The PDK used here is ASAP7 with modified .lib files: the timing, capacitance and power values were changed, while the .lef, .gds and wire RC files are unchanged. All results below are for the modified .lib, and differ from what the original PDK gives.

<file path="src/rtl/ff_bank_pkg.sv">
// ff_bank_pkg: mode encodings shared by ff_bank and ff_cell.
package ff_bank_pkg;
   typedef enum logic [1:0] {
      MODE_SR = 2'd0,
      MODE_JK = 2'd1,
      MODE_D  = 2'd2,
      MODE_T  = 2'd3
   } mode_t;
endpackage

</file>
<file path="src/rtl/ff_cell.sv">
// ff_cell: one SR/JK/D/T flip-flop channel with parallel load and illegal-SR detect.
module ff_cell
   import ff_bank_pkg::*;
(
   input  logic  clk,
   input  logic  rst_n,
   input  logic  en,
   input  mode_t mode,
   input  logic  a,
   input  logic  b,
   input  logic  ld,
   input  logic  ld_data,
   output logic  q,
   output logic  ill,
   output logic  ill_nxt
);
   logic nxt;
   // a==b in JK: a=0 holds (q^0), a=1 toggles (q^1)
   always_comb begin
      nxt     = ld ? ld_data :
                !en ? q :
                mode == MODE_SR ? (a ^ b ? a : q) :
                mode == MODE_JK ? (a ^ b ? a : q ^ a) :
                mode == MODE_D  ? a : q ^ a;
      ill_nxt = ~ld & en & (mode == MODE_SR) & a & b;
   end
   always_ff @(posedge clk or negedge rst_n)
      if (!rst_n) begin
         q   <= 1'b0;
         ill <= 1'b0;
      end else begin
         q   <= nxt;
         ill <= ill_nxt;
      end
endmodule

</file>
<file path="src/rtl/ff_bank.sv">
// ff_bank: WIDTH independent mode-selectable flip-flops with sticky illegal flag.
// Define FF_BANK_ERR_CNT_EN to add the saturating err_cnt illegal-cycle counter.
module ff_bank
   import ff_bank_pkg::*;
#(
   parameter int WIDTH = 8,
   parameter int CNT_W = 8
) (
   input  logic             clk,
   input  logic             rst_n,
   input  logic             en,
   input  logic [1:0]       mode,
   input  logic [WIDTH-1:0] a,
   input  logic [WIDTH-1:0] b,
   input  logic             ld,
   input  logic [WIDTH-1:0] ld_data,
   input  logic             clr_err,
   output logic [WIDTH-1:0] q,
   output logic [WIDTH-1:0] qbar,
   output logic [WIDTH-1:0] illegal_mask,
   output logic             illegal
`ifdef FF_BANK_ERR_CNT_EN
   ,
   output logic [CNT_W-1:0] err_cnt
`endif
);
   logic [WIDTH-1:0] ill_nxt;
   logic             ev;
   assign qbar = ~q;
   assign ev   = |ill_nxt;
   for (genvar i = 0; i < WIDTH; i++) begin : g_cell
      ff_cell u_cell (
         .clk     (clk),
         .rst_n   (rst_n),
         .en      (en),
         .mode    (mode_t'(mode)),
         .a       (a[i]),
         .b       (b[i]),
         .ld      (ld),
         .ld_data (ld_data[i]),
         .q       (q[i]),
         .ill     (illegal_mask[i]),
         .ill_nxt (ill_nxt[i])
      );
   end
   // a new event outranks clr_err
   always_ff @(posedge clk or negedge rst_n)
      if (!rst_n) illegal <= 1'b0;
      else        illegal <= ev ? 1'b1 : clr_err ? 1'b0 : illegal;
`ifdef FF_BANK_ERR_CNT_EN
   always_ff @(posedge clk or negedge rst_n)
      if (!rst_n) err_cnt <= '0;
      else        err_cnt <= ev ? (clr_err ? CNT_W'(1) : err_cnt + CNT_W'(~&err_cnt)) :
                             clr_err ? '0 : err_cnt;
`endif
endmodule

</file>
<file path="config.mk">
export PLATFORM = asap7
export DESIGN_NAME = ff_bank
export DESIGN_NICKNAME = d
export VERILOG_FILES = /design/src/rtl/ff_bank_pkg.sv /design/src/rtl/ff_cell.sv /design/src/rtl/ff_bank.sv
export SDC_FILE = /design/constraint.sdc
export NUM_CORES = 1
export LEC_CHECK = 0
export BC_NLDM_LIB_FILES = /design/modified/asap7sc7p5t_AO_RVT_FF_nldm_211120.lib /design/modified/asap7sc7p5t_INVBUF_RVT_FF_nldm_220122.lib /design/modified/asap7sc7p5t_OA_RVT_FF_nldm_211120.lib /design/modified/asap7sc7p5t_SIMPLE_RVT_FF_nldm_211120.lib /design/modified/asap7sc7p5t_SEQ_RVT_FF_nldm_220123.lib
export BUFFER_PORTS_ARGS = -buffer_cell BUFx2_ASAP7_75t_R
export CORE_ASPECT_RATIO = 0.7
export CORE_MARGIN = 1.2
export CORE_UTILIZATION = 53
export CORNER = BC
export CTS_CLUSTER_SIZE = 16
export DETAILED_ROUTE_END_ITERATION = 6
export PLACE_DENSITY_LB_ADDON = 0.12
export RECOVER_POWER = 100
export SLEW_MARGIN = 20
export SYNTH_ARGS = -nofsm -noshare
export SYNTH_HDL_FRONTEND = slang
export SYNTH_SLANG_ARGS = --single-unit
export TNS_END_PERCENT = 30
</file>
<file path="constraint.sdc">
# times in ps, capacitances in fF
create_clock -name clk -period 350 [get_ports clk]
set_input_delay 35 -clock clk [delete_from_list [all_inputs] [get_ports clk]]
set_output_delay 35 -clock clk [all_outputs]
set_load 5 [all_outputs]
</file>
<file path="asap7_excerpts/config.mk">
# Some lines of asap7/config.mk
# The design's config.mk overrides what is set with ?=.
export DONT_USE_CELLS          = *x1p*_ASAP7* *xp*_ASAP7*
export DONT_USE_CELLS          += SDF* ICG*
export IO_PLACER_H             ?= M4
export IO_PLACER_V             ?= M5
export MIN_ROUTING_LAYER       ?= M2
export MIN_CLK_ROUTING_LAYER   ?= M4
export MAX_ROUTING_LAYER       ?= M7
</file>
<file path="asap7_excerpts/tech.lef">
# Some lines of asap7/lef/asap7_tech_1x_201209.lef
LAYER M2
  TYPE ROUTING ;
  DIRECTION HORIZONTAL ;
  WIDTH 0.018 ;
  PITCH 0.045 0.036 ;
END M2
LAYER M3
  TYPE ROUTING ;
  DIRECTION VERTICAL ;
  PITCH 0.036 ;
  WIDTH 0.018 ;
END M3
LAYER M4
  TYPE ROUTING ;
  DIRECTION HORIZONTAL ;
  PITCH 0.048 ;
  WIDTH 0.024 ;
END M4
LAYER M5
  TYPE ROUTING ;
  DIRECTION VERTICAL ;
  PITCH 0.048 ;
  WIDTH 0.024 ;
END M5
LAYER M6
  TYPE ROUTING ;
  DIRECTION HORIZONTAL ;
  PITCH 0.064 ;
  WIDTH 0.032 ;
END M6
LAYER M7
  TYPE ROUTING ;
  DIRECTION VERTICAL ;
  PITCH 0.064 ;
  WIDTH 0.032 ;
  TYPE ROUTING ;
  DIRECTION VERTICAL ;
END M7
# Some lines of asap7/lef/asap7sc7p5t_28_R_1x_220121a.lef
SITE asap7sc7p5t
  CLASS CORE ;
  SIZE 0.054 BY 0.270 ;
END asap7sc7p5t
</file>
<file path="asap7_excerpts/setRC.tcl">
# Some lines of asap7/setRC.tcl
# kohm/um and fF/um, for estimates until the routed wires are extracted.
set_layer_rc -layer M2 -resistance 4.62311E-02 -capacitance 1.84542E-01
set_layer_rc -layer M3 -resistance 3.63251E-02 -capacitance 1.53955E-01
set_layer_rc -layer M4 -resistance 2.03083E-02 -capacitance 1.89434E-01
set_layer_rc -layer M5 -resistance 1.93005E-02 -capacitance 1.71593E-01
set_layer_rc -layer M6 -resistance 1.18619E-02 -capacitance 1.76146E-01
set_layer_rc -layer M7 -resistance 1.25311E-02 -capacitance 1.47030E-01
set_wire_rc -signal -resistance 3.23151E-02 -capacitance 1.73323E-01
set_wire_rc -clock -resistance 5.13971E-02 -capacitance 1.44549E-01
</file>
<file path="asap7_excerpts/modified/cells.lib">
/* Modified .lib (not the original ASAP7 values) */
/* Excerpt of the modified library that the flow read. It holds, for a selection of cell families,
   the type with the most instances after synthesis of run 1. It also covers part of the worst setup
   path after layout of run 1. Delay tables are given for some arcs of that path, cut to the rows
   and columns near its slews and loads. Further tables are examples, with their first few index
   points only. Units and nominal conditions, the same in each file, are given once. Everything else
   is left out. */
/* /design/modified/asap7sc7p5t_AO_RVT_FF_nldm_211120.lib (modified) */
library (asap7sc7p5t_AO_RVT_FF_nldm_211120) {
  delay_model : table_lookup;
  capacitive_load_unit (1,ff);
  leakage_power_unit : "1pW";
  time_unit : "1ps";
  voltage_unit : "1V";
  input_threshold_pct_fall : 50;
  input_threshold_pct_rise : 50;
  nom_voltage : 0.77;
  output_threshold_pct_fall : 50;
  output_threshold_pct_rise : 50;
  slew_lower_threshold_pct_fall : 10;
  slew_lower_threshold_pct_rise : 10;
  slew_upper_threshold_pct_fall : 90;
  slew_upper_threshold_pct_rise : 90;
  lu_table_template (delay_template_7x7_x1) {
    variable_1 : input_net_transition;
    variable_2 : total_output_net_capacitance;
  }
  cell (AO21x1_ASAP7_75t_R) {
    area : 0.08748;
    leakage_power () {
      value : 88.5763;
    }
    pin (Y) {
      direction : output;
      function : "(A1 * A2) + (B)";
      timing () {
        related_pin : "A1";
        timing_sense : positive_unate;
        timing_type : combinational;
        cell_rise (delay_template_7x7_x1) {
          index_1 ("5, 10, 20");
          index_2 ("0.72, 1.44, 2.88");
          values ( \
            "12.3055, 14.5756, 18.6417", \
            "13.1817, 15.4555, 19.5162", \
            "14.6324, 16.9478, 21.0517" \
          );
        }
      }
    }
    pin (A1) {
      direction : input;
      capacitance : 0.713009;
    }
    pin (A2) {
      direction : input;
      capacitance : 0.729299;
    }
    pin (B) {
      direction : input;
      capacitance : 0.729632;
    }
  }
}
/* /design/modified/asap7sc7p5t_INVBUF_RVT_FF_nldm_220122.lib (modified) */
library (asap7sc7p5t_INVBUF_RVT_FF_nldm_211120) {
  lu_table_template (delay_template_7x7_x1) {
    variable_1 : input_net_transition;
    variable_2 : total_output_net_capacitance;
  }
  power_lut_template (power_template_7x7_x1) {
    variable_1 : input_transition_time;
    variable_2 : total_output_net_capacitance;
  }
  cell (BUFx2_ASAP7_75t_R) {
    area : 0.0729;
    leakage_power () {
      value : 77.411;
    }
    pin (Y) {
      direction : output;
      function : "A";
      timing () {
        related_pin : "A";
        timing_sense : positive_unate;
        timing_type : combinational;
        cell_rise (delay_template_7x7_x1) {
          index_1 ("10, 20, 40");
          index_2 ("1.44, 2.88, 5.76");
          values ( \
            "18.2563, 21.186, 26.3976", \
            "21.7268, 24.6383, 29.8366", \
            "26.4385, 29.4437, 34.6592" \
          );
        }
      }
      internal_power () {
        related_pin : "A";
        rise_power (power_template_7x7_x1) {
          index_1 ("5, 10, 20");
          index_2 ("1.44, 2.88");
          values ( \
            "0.205029, 0.214386", \
            "0.198892, 0.20704", \
            "0.193682, 0.199374" \
          );
        }
      }
    }
    pin (A) {
      direction : input;
      capacitance : 0.727073;
    }
  }
  cell (INVx1_ASAP7_75t_R) {
    area : 0.04374;
    leakage_power () {
      value : 56.0999;
    }
    pin (Y) {
      direction : output;
      function : "!A";
      timing () {
        related_pin : "A";
        timing_sense : negative_unate;
        timing_type : combinational;
        cell_rise (delay_template_7x7_x1) {
          index_1 ("20, 40");
          index_2 ("2.88, 5.76");
          values ( \
            "22.0218, 32.4387", \
            "29.3738, 41.9338" \
          );
        }
      }
    }
    pin (A) {
      direction : input;
      capacitance : 0.834134;
    }
  }
}
/* /design/modified/asap7sc7p5t_OA_RVT_FF_nldm_211120.lib (modified) */
library (asap7sc7p5t_OA_RVT_FF_nldm_211120) {
  lu_table_template (delay_template_7x7_x1) {
    variable_1 : input_net_transition;
    variable_2 : total_output_net_capacitance;
  }
  power_lut_template (power_template_7x7_x1) {
    variable_1 : input_transition_time;
    variable_2 : total_output_net_capacitance;
  }
  cell (OA21x2_ASAP7_75t_R) {
    area : 0.10206;
    leakage_power () {
      value : 138.52;
    }
    pin (Y) {
      direction : output;
      function : "(A1 * B) + (A2 * B)";
      timing () {
        related_pin : "A1";
        timing_sense : positive_unate;
        timing_type : combinational;
        cell_rise (delay_template_7x7_x1) {
          index_1 ("5, 10, 20");
          index_2 ("1.44, 2.88");
          values ( \
            "13.8865, 16.1333", \
            "15.184, 17.4314", \
            "17.6718, 19.896" \
          );
        }
      }
      internal_power () {
        related_pin : "B";
        when : "(!A1 * A2)";
        rise_power (power_template_7x7_x1) {
          index_1 ("5, 10");
          index_2 ("1.44, 2.88");
          values ( \
            "0.192357, 0.201259", \
            "0.18713, 0.195441" \
          );
        }
      }
    }
    pin (A1) {
      direction : input;
      capacitance : 0.537971;
    }
    pin (A2) {
      direction : input;
      capacitance : 0.564186;
    }
    pin (B) {
      direction : input;
      capacitance : 0.553599;
    }
  }
}
/* /design/modified/asap7sc7p5t_SIMPLE_RVT_FF_nldm_211120.lib (modified) */
library (asap7sc7p5t_SIMPLE_RVT_FF_nldm_250407) {
  lu_table_template (delay_template_7x7) {
    variable_1 : input_net_transition;
    variable_2 : total_output_net_capacitance;
  }
  cell (AND3x1_ASAP7_75t_R) {
    area : 0.08748;
    cell_leakage_power : 122.516;
    leakage_power () {
      value : 122.516;
    }
    pin (Y) {
      direction : output;
      function : "(A * B * C)";
      timing () {
        related_pin : "A";
        timing_sense : positive_unate;
        timing_type : combinational;
        cell_rise (delay_template_7x7) {
          index_1 ("5, 10, 20");
          index_2 ("0.72, 1.44");
          values ( \
            "15.5534, 18.0812", \
            "16.7933, 19.3071", \
            "19.2512, 21.7781" \
          );
        }
      }
    }
    pin (A) {
      direction : input;
      capacitance : 0.58799;
    }
    pin (B) {
      direction : input;
      capacitance : 0.551202;
    }
    pin (C) {
      direction : input;
      capacitance : 0.580875;
    }
  }
  cell (NAND2x1_ASAP7_75t_R) {
    area : 0.08748;
    cell_leakage_power : 131.441;
    leakage_power () {
      value : 131.441;
    }
    pin (Y) {
      direction : output;
      function : "(!A) + (!B)";
      timing () {
        related_pin : "A";
        timing_sense : negative_unate;
        timing_type : combinational;
        cell_rise (delay_template_7x7) {
          index_1 ("5, 10");
          index_2 ("0.72, 1.44, 2.88");
          values ( \
            "7.44474, 9.36691, 13.1033", \
            "9.01822, 10.9519, 14.7137" \
          );
        }
      }
    }
    pin (A) {
      direction : input;
      capacitance : 1.29478;
    }
    pin (B) {
      direction : input;
      capacitance : 1.29666;
    }
  }
  cell (NOR2x2_ASAP7_75t_R) {
    area : 0.1458;
    cell_leakage_power : 138.54;
    leakage_power () {
      value : 138.54;
    }
    pin (Y) {
      direction : output;
      function : "(!A * !B)";
      timing () {
        related_pin : "A";
        timing_sense : negative_unate;
        timing_type : combinational;
        cell_rise (delay_template_7x7) {
          index_1 ("5, 10");
          index_2 ("1.44, 2.88");
          values ( \
            "9.76647, 12.5238", \
            "11.485, 14.3383" \
          );
        }
      }
    }
    pin (A) {
      direction : input;
      capacitance : 2.50889;
    }
    pin (B) {
      direction : input;
      capacitance : 2.64963;
    }
  }
  cell (OR5x1_ASAP7_75t_R) {
    area : 0.11664;
    cell_leakage_power : 88.3326;
    leakage_power () {
      value : 88.3326;
    }
    pin (Y) {
      direction : output;
      function : "(A) + (B) + (C) + (D) + (E)";
      timing () {
        related_pin : "A";
        timing_sense : positive_unate;
        timing_type : combinational;
        cell_rise (delay_template_7x7) {
          index_1 ("5, 10, 20");
          index_2 ("0.72, 1.44, 2.88");
          values ( \
            "10.9575, 12.9152, 16.4679", \
            "12.346, 14.3035, 17.8647", \
            "14.6428, 16.6213, 20.1968" \
          );
        }
      }
    }
    pin (A) {
      direction : input;
      capacitance : 0.709175;
    }
    pin (B) {
      direction : input;
      capacitance : 0.653097;
    }
    pin (C) {
      direction : input;
      capacitance : 0.650593;
    }
    pin (D) {
      direction : input;
      capacitance : 0.6511;
    }
    pin (E) {
      direction : input;
      capacitance : 0.702061;
    }
  }
  cell (TIEHIx1_ASAP7_75t_R) {
    area : 0.04374;
    cell_leakage_power : 0.795658;
    leakage_power () {
      value : 0.795658;
    }
    pin (H) {
      direction : output;
      function : "1";
    }
  }
  cell (XNOR2x2_ASAP7_75t_R) {
    area : 0.16038;
    cell_leakage_power : 154.365;
    leakage_power () {
      value : 154.365;
    }
    pin (Y) {
      direction : output;
      function : "(A * B) + (!A * !B)";
      timing () {
        related_pin : "A";
        timing_sense : non_unate;
        timing_type : combinational;
        cell_rise (delay_template_7x7) {
          index_1 ("5, 10, 20");
          index_2 ("1.44, 2.88, 5.76");
          values ( \
            "22.6015, 25.0729, 29.5101", \
            "23.8609, 26.3382, 30.7709", \
            "26.0651, 28.5393, 32.9834" \
          );
        }
      }
    }
    pin (A) {
      direction : input;
      capacitance : 0.952371;
    }
    pin (B) {
      direction : input;
      capacitance : 0.892619;
    }
  }
}
/* /design/modified/asap7sc7p5t_SEQ_RVT_FF_nldm_220123.lib (modified) */
library (asap7sc7p5t_SEQ_RVT_FF_nldm_220123) {
  lu_table_template (delay_template_7x7) {
    variable_1 : input_net_transition;
    variable_2 : total_output_net_capacitance;
  }
  power_lut_template (passive_power_template_7x1) {
    variable_1 : input_transition_time;
  }
  cell (DFFASRHQNx1_ASAP7_75t_R) {
    area : 0.37908;
    leakage_power () {
      value : 179.231;
    }
    pin (QN) {
      direction : output;
      function : "IQN";
      timing () {
        related_pin : "CLK";
        timing_sense : non_unate;
        timing_type : rising_edge;
        cell_fall (delay_template_7x7) {
          index_1 ("20, 40");
          index_2 ("1.44, 2.88, 5.76");
          values ( \
            "54.6242, 62.3409, 74.0906", \
            "59.6833, 67.3888, 79.148" \
          );
        }
      }
    }
    pin (CLK) {
      direction : input;
      capacitance : 0.543404;
      internal_power () {
        when : "(!D * !RESETN * !SETN * !QN)";
        rise_power (passive_power_template_7x1) {
          index_1 ("5, 10");
          values ( \
            "0.204045, 0.201093" \
          );
        }
      }
    }
    pin (D) {
      direction : input;
      capacitance : 0.673303;
    }
    pin (RESETN) {
      direction : input;
      capacitance : 0.867142;
    }
    pin (SETN) {
      direction : input;
      capacitance : 1.25762;
    }
    ff (IQN,IQNN) {
      clear : "!SETN";
      clocked_on : "CLK";
      next_state : "!D";
      preset : "!RESETN";
    }
  }
}
</file>
The following results are with the modified .lib, not the original.
# Word level (Yosys, flattened, before mapping)

Cells that the tools add are included.

Flip-flop bits (word level): 17

Bitwise gates (word level): 36
Muxes and demuxes: 58
Equality and inequality tests: 10
Reductions and logical operators: 12

Operator list:

| kind                                                 | count |
|---|---|
| 2-to-1 mux 1 bit                                     | 58 |
| != test 3 x 2 -> 1 bit (second input constant)       | 8 |
| AND 1 bit                                            | 18 |
| AND reduction 2 bit                                  | 8 |
| XOR 1 bit                                            | 16 |
| NOT 8 bit                                            | 1 |
| OR reduction 8 bit                                   | 1 |
| nonzero test 2 bit                                   | 2 |
| equality test 2 x 1 -> 1 bit (second input constant) | 1 |
| equality test 2 bit (second input constant)          | 1 |
| logical NOT 2 bit                                    | 1 |
| NOT 1 bit                                            | 1 |

# Depth between registers and ports, before layout

Gate-level depths: netlist of run 1.

Depth after elaboration: 7
Depth in mapped cells: 5

# Modules after synthesis

From an unflattened synthesis of run 1, not the netlist that was laid out.

Cell total of the unflattened synthesis: 207
Area, all modules: 22.089 µm²

Modules (own cells, without submodules):

| module  | cells each | sequential area each (µm²) | times used | area each (µm²) |
|---|---|---|---|---|
| ff_cell | 24         | 0.758                      | 8          | 2.610 |
| ff_bank | 15         | 0.379                      | 1          | 1.210 |

# Least setup slack after synthesis of run 1

No wires, ideal clock.

Kind: flip-flop to output port
Start point: register g_cell[4].u_cell.q
End point: output port q[4]
Stages on the path, launching flop included: 3
Required time: 315.0 ps
Slack: 176.1 ps
Arrival: 138.9 ps
Path buffers: 1
Path through: DFFASRHQNx1 > INVx1 > BUFx2

RTL lines:

| item                   | line          | source |
|---|---|---|
| from (decl)            | ff_cell.sv:13 | `output logic q,` |
| from (signal assigned) | ff_cell.sv:32 | `q <= nxt;` |
| to (decl)              | ff_bank.sv:18 | `output logic [WIDTH-1:0] q,` |

No word-level cell between the ends.

# Worst setup path after layout of run 1

Start point: register g_cell[4].u_cell.q
End point: output port q[4]

No word-level cell between the ends.

# Use of the excerpt's cells after synthesis of run 1

Cells by type:

| cell type       | count | area of all instances (µm²) |
|---|---|---|
| INVx1           | 23    | 1.006 |
| BUFx2           | 19    | 1.385 |
| DFFASRHQNx1     | 17    | 6.444 |
| AO21x1          | 15    | 1.312 |
| OA21x2          | 14    | 1.429 |
| NAND2x1         | 9     | 0.787 |
| AND3x1          | 8     | 0.700 |
| XNOR2x2         | 1     | 0.160 |
| NOR2x2          | 1     | 0.146 |
| OR5x1           | 1     | 0.117 |
| TIEHIx1         | 1     | 0.044 |
| other types (9) | 23    | 3.383 |
| all cells       | 132   | 16.913 |

# Slew, load and delay along the final worst setup path of run 1

Extracted parasitics: loads include the wires, and delays are computed at the effective capacitance, not at the whole load.

Kind: flip-flop to output port
Launch clock arrival: 44.9 ps

Arcs:

| cell type   | timing arc | edge in and out | wire delay to the input (ps) | slew at the input (ps) | output load (fF) | arc delay (ps) | arrival at the output (ps) |
|---|---|---|---|---|---|---|---|
| DFFASRHQNx1 | CLK->QN    | rise->fall      | 0.0                          | 31.8                   | 3.21             | 66.6           | 111.4 |
| INVx1       | A->Y       | fall->rise      | 0.1                          | 35.3                   | 3.46             | 30.0           | 141.5 |
| BUFx2       | A->Y       | rise->rise      | 0.2                          | 39.5                   | 5.21             | 33.2           | 174.9 |

Arrival: 175.5 ps
Required time: 315.0 ps
Slack: 139.5 ps

The following results are with the modified .lib, not the original.
==> flow_summary.ini, run 1 <==
[status]
status = complete, no violations

[sta]
period_needed_ps = 211
setup_violations = 0
period_share_pct = 60.2
finalHoldViolations = 0
fin_skew_ps = 0
fmax_ghz = 4.75
worst_pin_slew_ps = 88.7
hold_ws_ps = 0.151
fin_tns_setup_ps = 0
grt_setup_unrepaired = false
max_slew_margin_pct = 72.3
final_max_slew_viol_count = 0

[pwr]
p_seq_share_pct = 26.9
switching_share_pct = 50.6
p_clk_share_pct = 27.1
combPwrFrac_pct = 46.1
power.leakage_nw = 10.9
cellInternalPower_mw = 0.0719
peakVddDrop_uv = 2220
pwr_density_cell_nw_per_um2 = 6570
p_sw_mw = 0.0736

[route]
drc = 0
drtPass1Iterations = 2
wl_per_cell_um = 1.73
drt-total-wl_um = 397
viasPerCell = 6.40
vias = 1472
postRouteAntennaNets = 0
drt_iter0_drc = 30

[logic_synthesis]
synth_flop_cell = DFFASRHQNx1
synth_top_area_share_pct = 38.1
synth_xor_area_share_pct = 0.948
ys_seq_area_share_pct = 38.1
synth_compound_area_share_pct = 35.0
synth.cell_area_um2 = 16.9
syn_inst = 132
ys_warn_count = 1
synthAdderAreaFrac_pct = 0
synth_area_per_cell_um2 = 0.128
async_flop_share_pct = 100
synth_comb_area_leader = compound AO/OA/AOI/OAI gates
synthSimpleGateAreaFrac_pct = 11.6
synthTopCellsByArea = DFFASRHQNx1 38%, AOI221x1 8.4%, OA21x2 8.4%
netlist.top_cell.by_area = DFFASRHQNx1
ys_ff_latch = 17
yosysUniqueCellTypes = 20

[grt]
grt.total_usage_pct = 7.57
grt_pass1_wl_um = 638
use_m3_pct = 15.0
grt-busiest-layer = M2
use_m4_pct = 3.62
grt_remaining_overflow = 0
m2_usage_pct = 15.3
grt_max_degree = 18
grt_pass1_vias = 1368

[worst_setup_path]
crit_type = flip-flop to primary output
slowest_delay_ps = 67
crit_arrival_ps = 176
crit_fanout = 3
cpMaxStageDelayCell = DFFASRHQNx1
crit_chain = INVx1, BUFx2
endpoint_kind = primary output
worstRegToRegCells = 4
worstPathRequired_ps = 315
start_kind = flip-flop

[layout]
nNetsFinal = 230
drive_gt1_share_pct = 43.9
synthToLayoutAreaGrowth_pct = 30.9
antenna_cells = 0

[place]
io_buffers = 55
gp_congestion = 0.519
dp_hpwl_um = 320

[clock_network]
cts_tree = done
clkSlewWorstSetupHoldPaths_ps = 32
ctsRootBufferMaster = BUFx2
h-tree-depth = 1
cts_buffers = 3
cts_resized = 0
insertion_delay_ps = 43
clock-sinks = 17
cts_max_path_buffers = 2

[hold_path]
hold_depth = 2
hp-class = input port to flip-flop

[floorplanning]
io_pins = 56
dieHeight_um = 7.13
dieArea_um2 = 65.2
initial_utilization_pct = 58.5
core_area_um2 = 28.9
fp.dieW_um = 9.15
row_count = 16

[run]
maxCapViolCount = 0
-- cells by family (layout without fill, tap and decap cells) --
family,after synthesis,in the layout
AO/OA/AOI/OAI,50,50
buffers and inverters,42,92
AND/OR/NAND/NOR,21,21
flip-flops,17,17
other,1,17
XOR/XNOR,1,1
-- worst max-delay path: cells and delay by family, from the launching register on --
family,cells,cell delay [ps]
buffers and inverters,2,63
DFF,1,67
-- metrics by stage --
stage | worst slack (ps) | utilization [%] | total power [mW] | std cells | area (um^2)
final | 139 | 76.5 | 0.145 | 230 | 22.1
after global routing | 134 | 76.5 | 0.150 | 230 | 22.1
after CTS | 141 | 76.0 | 0.145 | 227 | 22.0
after detailed placement | 143 | 73.2 | 0.105 | 216 | 21.2
after global placement | 147 | 73.2 | 0.104 | 216 | 21.2
after floorplan | 176 | - | 0.0838 | 148 | 17.6
-- cells in the mapped netlist (7+ instances only) --
cell	n
OAI21x1	9
AOI221x1	7
DFFASRHQNx1	17
INVx1	23
NAND2x1	9
AND3x1	8
BUFx2	19
AO21x1	15
OA21x2	14
-- path summary, 6_finish.rpt --
| kind | from | to | slack [ps] |
|---|---|---|---|
| max | g_cell[4].u_cell.q$_DFFE_PN0P_ | q[4] | 139 |
| min | b[6] | g_cell[6].u_cell.ill$_DFF_PN0_ | 0.2 |
| max reg2reg | g_cell[4].u_cell.q$_DFFE_PN0P_ | g_cell[4].u_cell.q$_DFFE_PN0P_ | 202 |
| min reg2reg | g_cell[0].u_cell.q$_DFFE_PN0P_ | g_cell[0].u_cell.q$_DFFE_PN0P_ | 74 |
| max in group asynchronous | rst_n | g_cell[0].u_cell.q$_DFFE_PN0P_ | 320 |
| min in group asynchronous | rst_n | g_cell[1].u_cell.ill$_DFF_PN0_ | 9 |
-- timing repair --
| item | CTS | global route |
|---|---|---|
| hold buffers | 7 | 3 |
| setup buffers | 0 | 0 |
| hold endpoints to repair | 23 | 3 |
-- state kept, by name (all words and copies together) (netlist names) --
register and cells:
g_cell.u_cell.ill 8, g_cell.u_cell.q 8, illegal 1
-- power by group through the flow --
stage	Clock (mW)	Sequential, mW	Combinational (mW)
floorplan	0	0.0454	0.0384
global placement	0	0.0399	0.0642
detailed placement	0	0.0401	0.0649
CTS	0.0393	0.0391	0.0667
global route	0.0408	0.0395	0.0701
finish	0.0394	0.0391	0.0670
-- cell usage in the layout (no fill, tap or decap) --
cell,Yosys,layout
NOR2x1,0,1
INVx1,23,23
AO21x1,15,15
TIEHIx1,1,17
AND5x1,1,1
NAND2x1,9,9
AND2x2,1,1
AO222x2,1,1
OR5x1,1,1
OA211x2,1,1
XNOR2x2,1,1
AOI221x1,7,7
AOI21x1,1,1
OAI21x1,9,9
OA21x2,14,14
DFFASRHQNx1,17,17
AO221x1,1,1
BUFx2,19,69
OAI22x1,1,1
AND3x1,8,8
-- cell type report --
class	instances	area, um^2
fillers	144	6.79
inverters	23	1.01
clock buffers	4	0.292
well taps	32	0.933
tie cells	17	0.744
multi-input cells	72	7.98
flip-flops and latches	17	6.44
repair buffers	65	4.74
-- routing by layer --
metal  share of wire [%]  routed length, um
M2                    33                131
M3                    47                188
M4                    13                 51
M5                   6.5                 26
M6                     0                  0
M7                     0                  0
(Power assumes the default switching activity.)
==> run 2, diff against run 1 <==
CORE_UTILIZATION = 44   (was 53)
clock period = 180 ps   (was 350 ps; I/O delays follow)
The following results are with the modified .lib, not the original.
==> flow_summary.ini, run 2 (synthesis results as in run 1) <==
[status]
status = complete, no violations

[sta]
worst_pin_slew_ps = 89.6
fin_skew_ps = 0
finalHoldViolations = 0
max_slew_margin_pct = 72.0
period_share_pct = 99.1
setup_violations = 0
grt_setup_unrepaired = true
final_max_slew_viol_count = 0
fmax_ghz = 5.61
period_needed_ps = 178

[worst_setup_path]
endpoint_kind = primary output
reg2reg_slack_ps = 5
crit_type = flip-flop to primary output
slowest_delay_ps = 71
cpMaxStageDelayCell = DFFASRHQNx1
crit_arrival_ps = 160
crit_fanout = 4
start_kind = flip-flop
reg2reg_to = g_cell[4].u_cell.q$_DFFE_PN0P_
crit_chain = INVx1, BUFx3
crit_buf_inv = 2
worstPathRequired_ps = 162
critical_path_depth = 2
worstRegToRegCells = 6
cp_top_family = flip-flops
r2r-start = g_cell[4].u_cell.q$_DFFE_PN0P_

[layout]
antenna_cells = 0
layout_commonest_cell = BUFx2
final_cell_mix = 98 x BUFx2, 22 x INVx1, 17 x DFFASRHQNx1, 17 x TIEHIx1, 15 x AO21x1
drive_gt1_share_pct = 54.7
largestRegisters = g_cell.u_cell.ill (8), g_cell.u_cell.q (8), illegal (1)
finalInstanceArea_um2 = 25.9
nNetsFinal = 275
synthToLayoutAreaGrowth_pct = 52.9
fill_cells = 187

[floorplanning]
fp.dieW_um = 9.81
dieArea_um2 = 74.4
core_area_um2 = 35.7
dieHeight_um = 7.59
row_count = 18
initial_utilization_pct = 47.4
io_pins = 56

[hold_path]
hold_depth = 3
hp-start = a[7]
hold-path-endpoint = g_cell[7].u_cell.ill$_DFF_PN0_
hp-class = input port to flip-flop

[route]
drc = 0
drtPass1Iterations = 3
wl_per_cell_um = 1.54
vias = 1603
postRouteAntennaNets = 0
drt_iter0_drc = 9
drt-total-wl_um = 431
viasPerCell = 5.75

[grt]
grt_pass1_vias = 1553
grt_remaining_overflow = 0
grt_pass1_wl_um = 714
grt_max_degree = 18
grt.total_usage_pct = 7.31

[pwr]
peakVddDrop_uv = 3670
power.leakage_nw = 13.3
pwr_density_cell_nw_per_um2 = 12000
power_mw = 0.311

[clock_network]
cts_buffers = 3
insertion_delay_ps = 45
clkSlewWorstSetupHoldPaths_ps = 31
clock-sinks = 17
cts_max_path_buffers = 2
h-tree-depth = 1
cts_tree = done
ctsRootBufferMaster = BUFx2

[place]
io_buffers = 55
dp_hpwl_um = 312
gp_congestion = 0.486
placed_area_um2 = 21.6

[run]
maxCapViolCount = 0
run 2: layout make-up:
cell class                      instances  area, um^2  share of cell area (%)
Timing Repair Buffer                  110        8.35                    32.3
Multi-Input combinational cell         72        7.98                    30.8
Sequential cell                        17        6.44                    24.9
Tap cell                               36        1.05                    4.06
Inverter                               23        1.02                    3.95
Tie cell                               17       0.744                    2.87
Clock buffer                            3       0.219                   0.846
Clock inverter                          1      0.0583                   0.225
run 2: worst register-to-register path, stage by stage (launching register included):
cell and delay (ps):
DFFASRHQNx1 66, INVx2 22, BUFx3 22, NAND2x1 6, OA211x2 20, OAI22x1 9, BUFx2 19
run 2: routing by layer:
| metal | wire [um] | GRT usage (%) |
|---|---|---|
| M3 | 194 | 13.3 |
| M7 | 0 | 0 |
| M4 | 43 | 3.43 |
| M5 | 31 | 3.44 |
| M2 | 162 | 15.9 |
| M6 | 0 | 0 |
run 2: stage by stage:
| step | TNS, ps | util, % | std cells | worst slack, ps | hold slack, ps |
|---|---|---|---|---|---|
| final | 0 | 72.5 | 279 | 1.64 | 1.89 |
| after global placement | 0 | 60.6 | 224 | 22.3 | 28.0 |
| after detailed placement | 0 | 60.6 | 224 | 20.2 | 28.4 |
| after floorplan | 0 | - | 148 | 20.2 | -2.62 |
| after global routing | -16.9 | 72.5 | 279 | -3.95 | 0.557 |
| after CTS | 0 | 71.1 | 274 | 1.18 | 1.60 |
run 2: what timing repair did:
action	in CTS	in global routing
resized for setup	6	7
gates cloned	0	0
setup endpoints to repair	5	9
hold buffers	44	0
hold endpoints to repair	33	0
setup buffers	2	5
run 2: report_power, final:
part           switching [mW]  internal (mW)  total (mW)
registers              0.0100         0.0648      0.0748
logic                  0.0915         0.0691       0.161
clock network          0.0534         0.0221      0.0755
total                   0.155          0.156       0.311
run 2: how the worst max path moves through the flow:
stage	from	end	slack, ps
2_1_floorplan	g_cell[4].u_cell.q$_DFFE_PN0P_	g_cell[4].u_cell.q$_DFFE_PN0P_	20
3_3_place_gp	mode[0]	g_cell[5].u_cell.q$_DFFE_PN0P_	22
3_5_place_dp	mode[0]	illegal$_DFFE_PN0P_	20
4_1_cts	g_cell[0].u_cell.q$_DFFE_PN0P_	q[0]	1
5_1_grt	g_cell[7].u_cell.q$_DFFE_PN0P_	q[7]	-4
6_report	g_cell[7].u_cell.q$_DFFE_PN0P_	q[7]	2
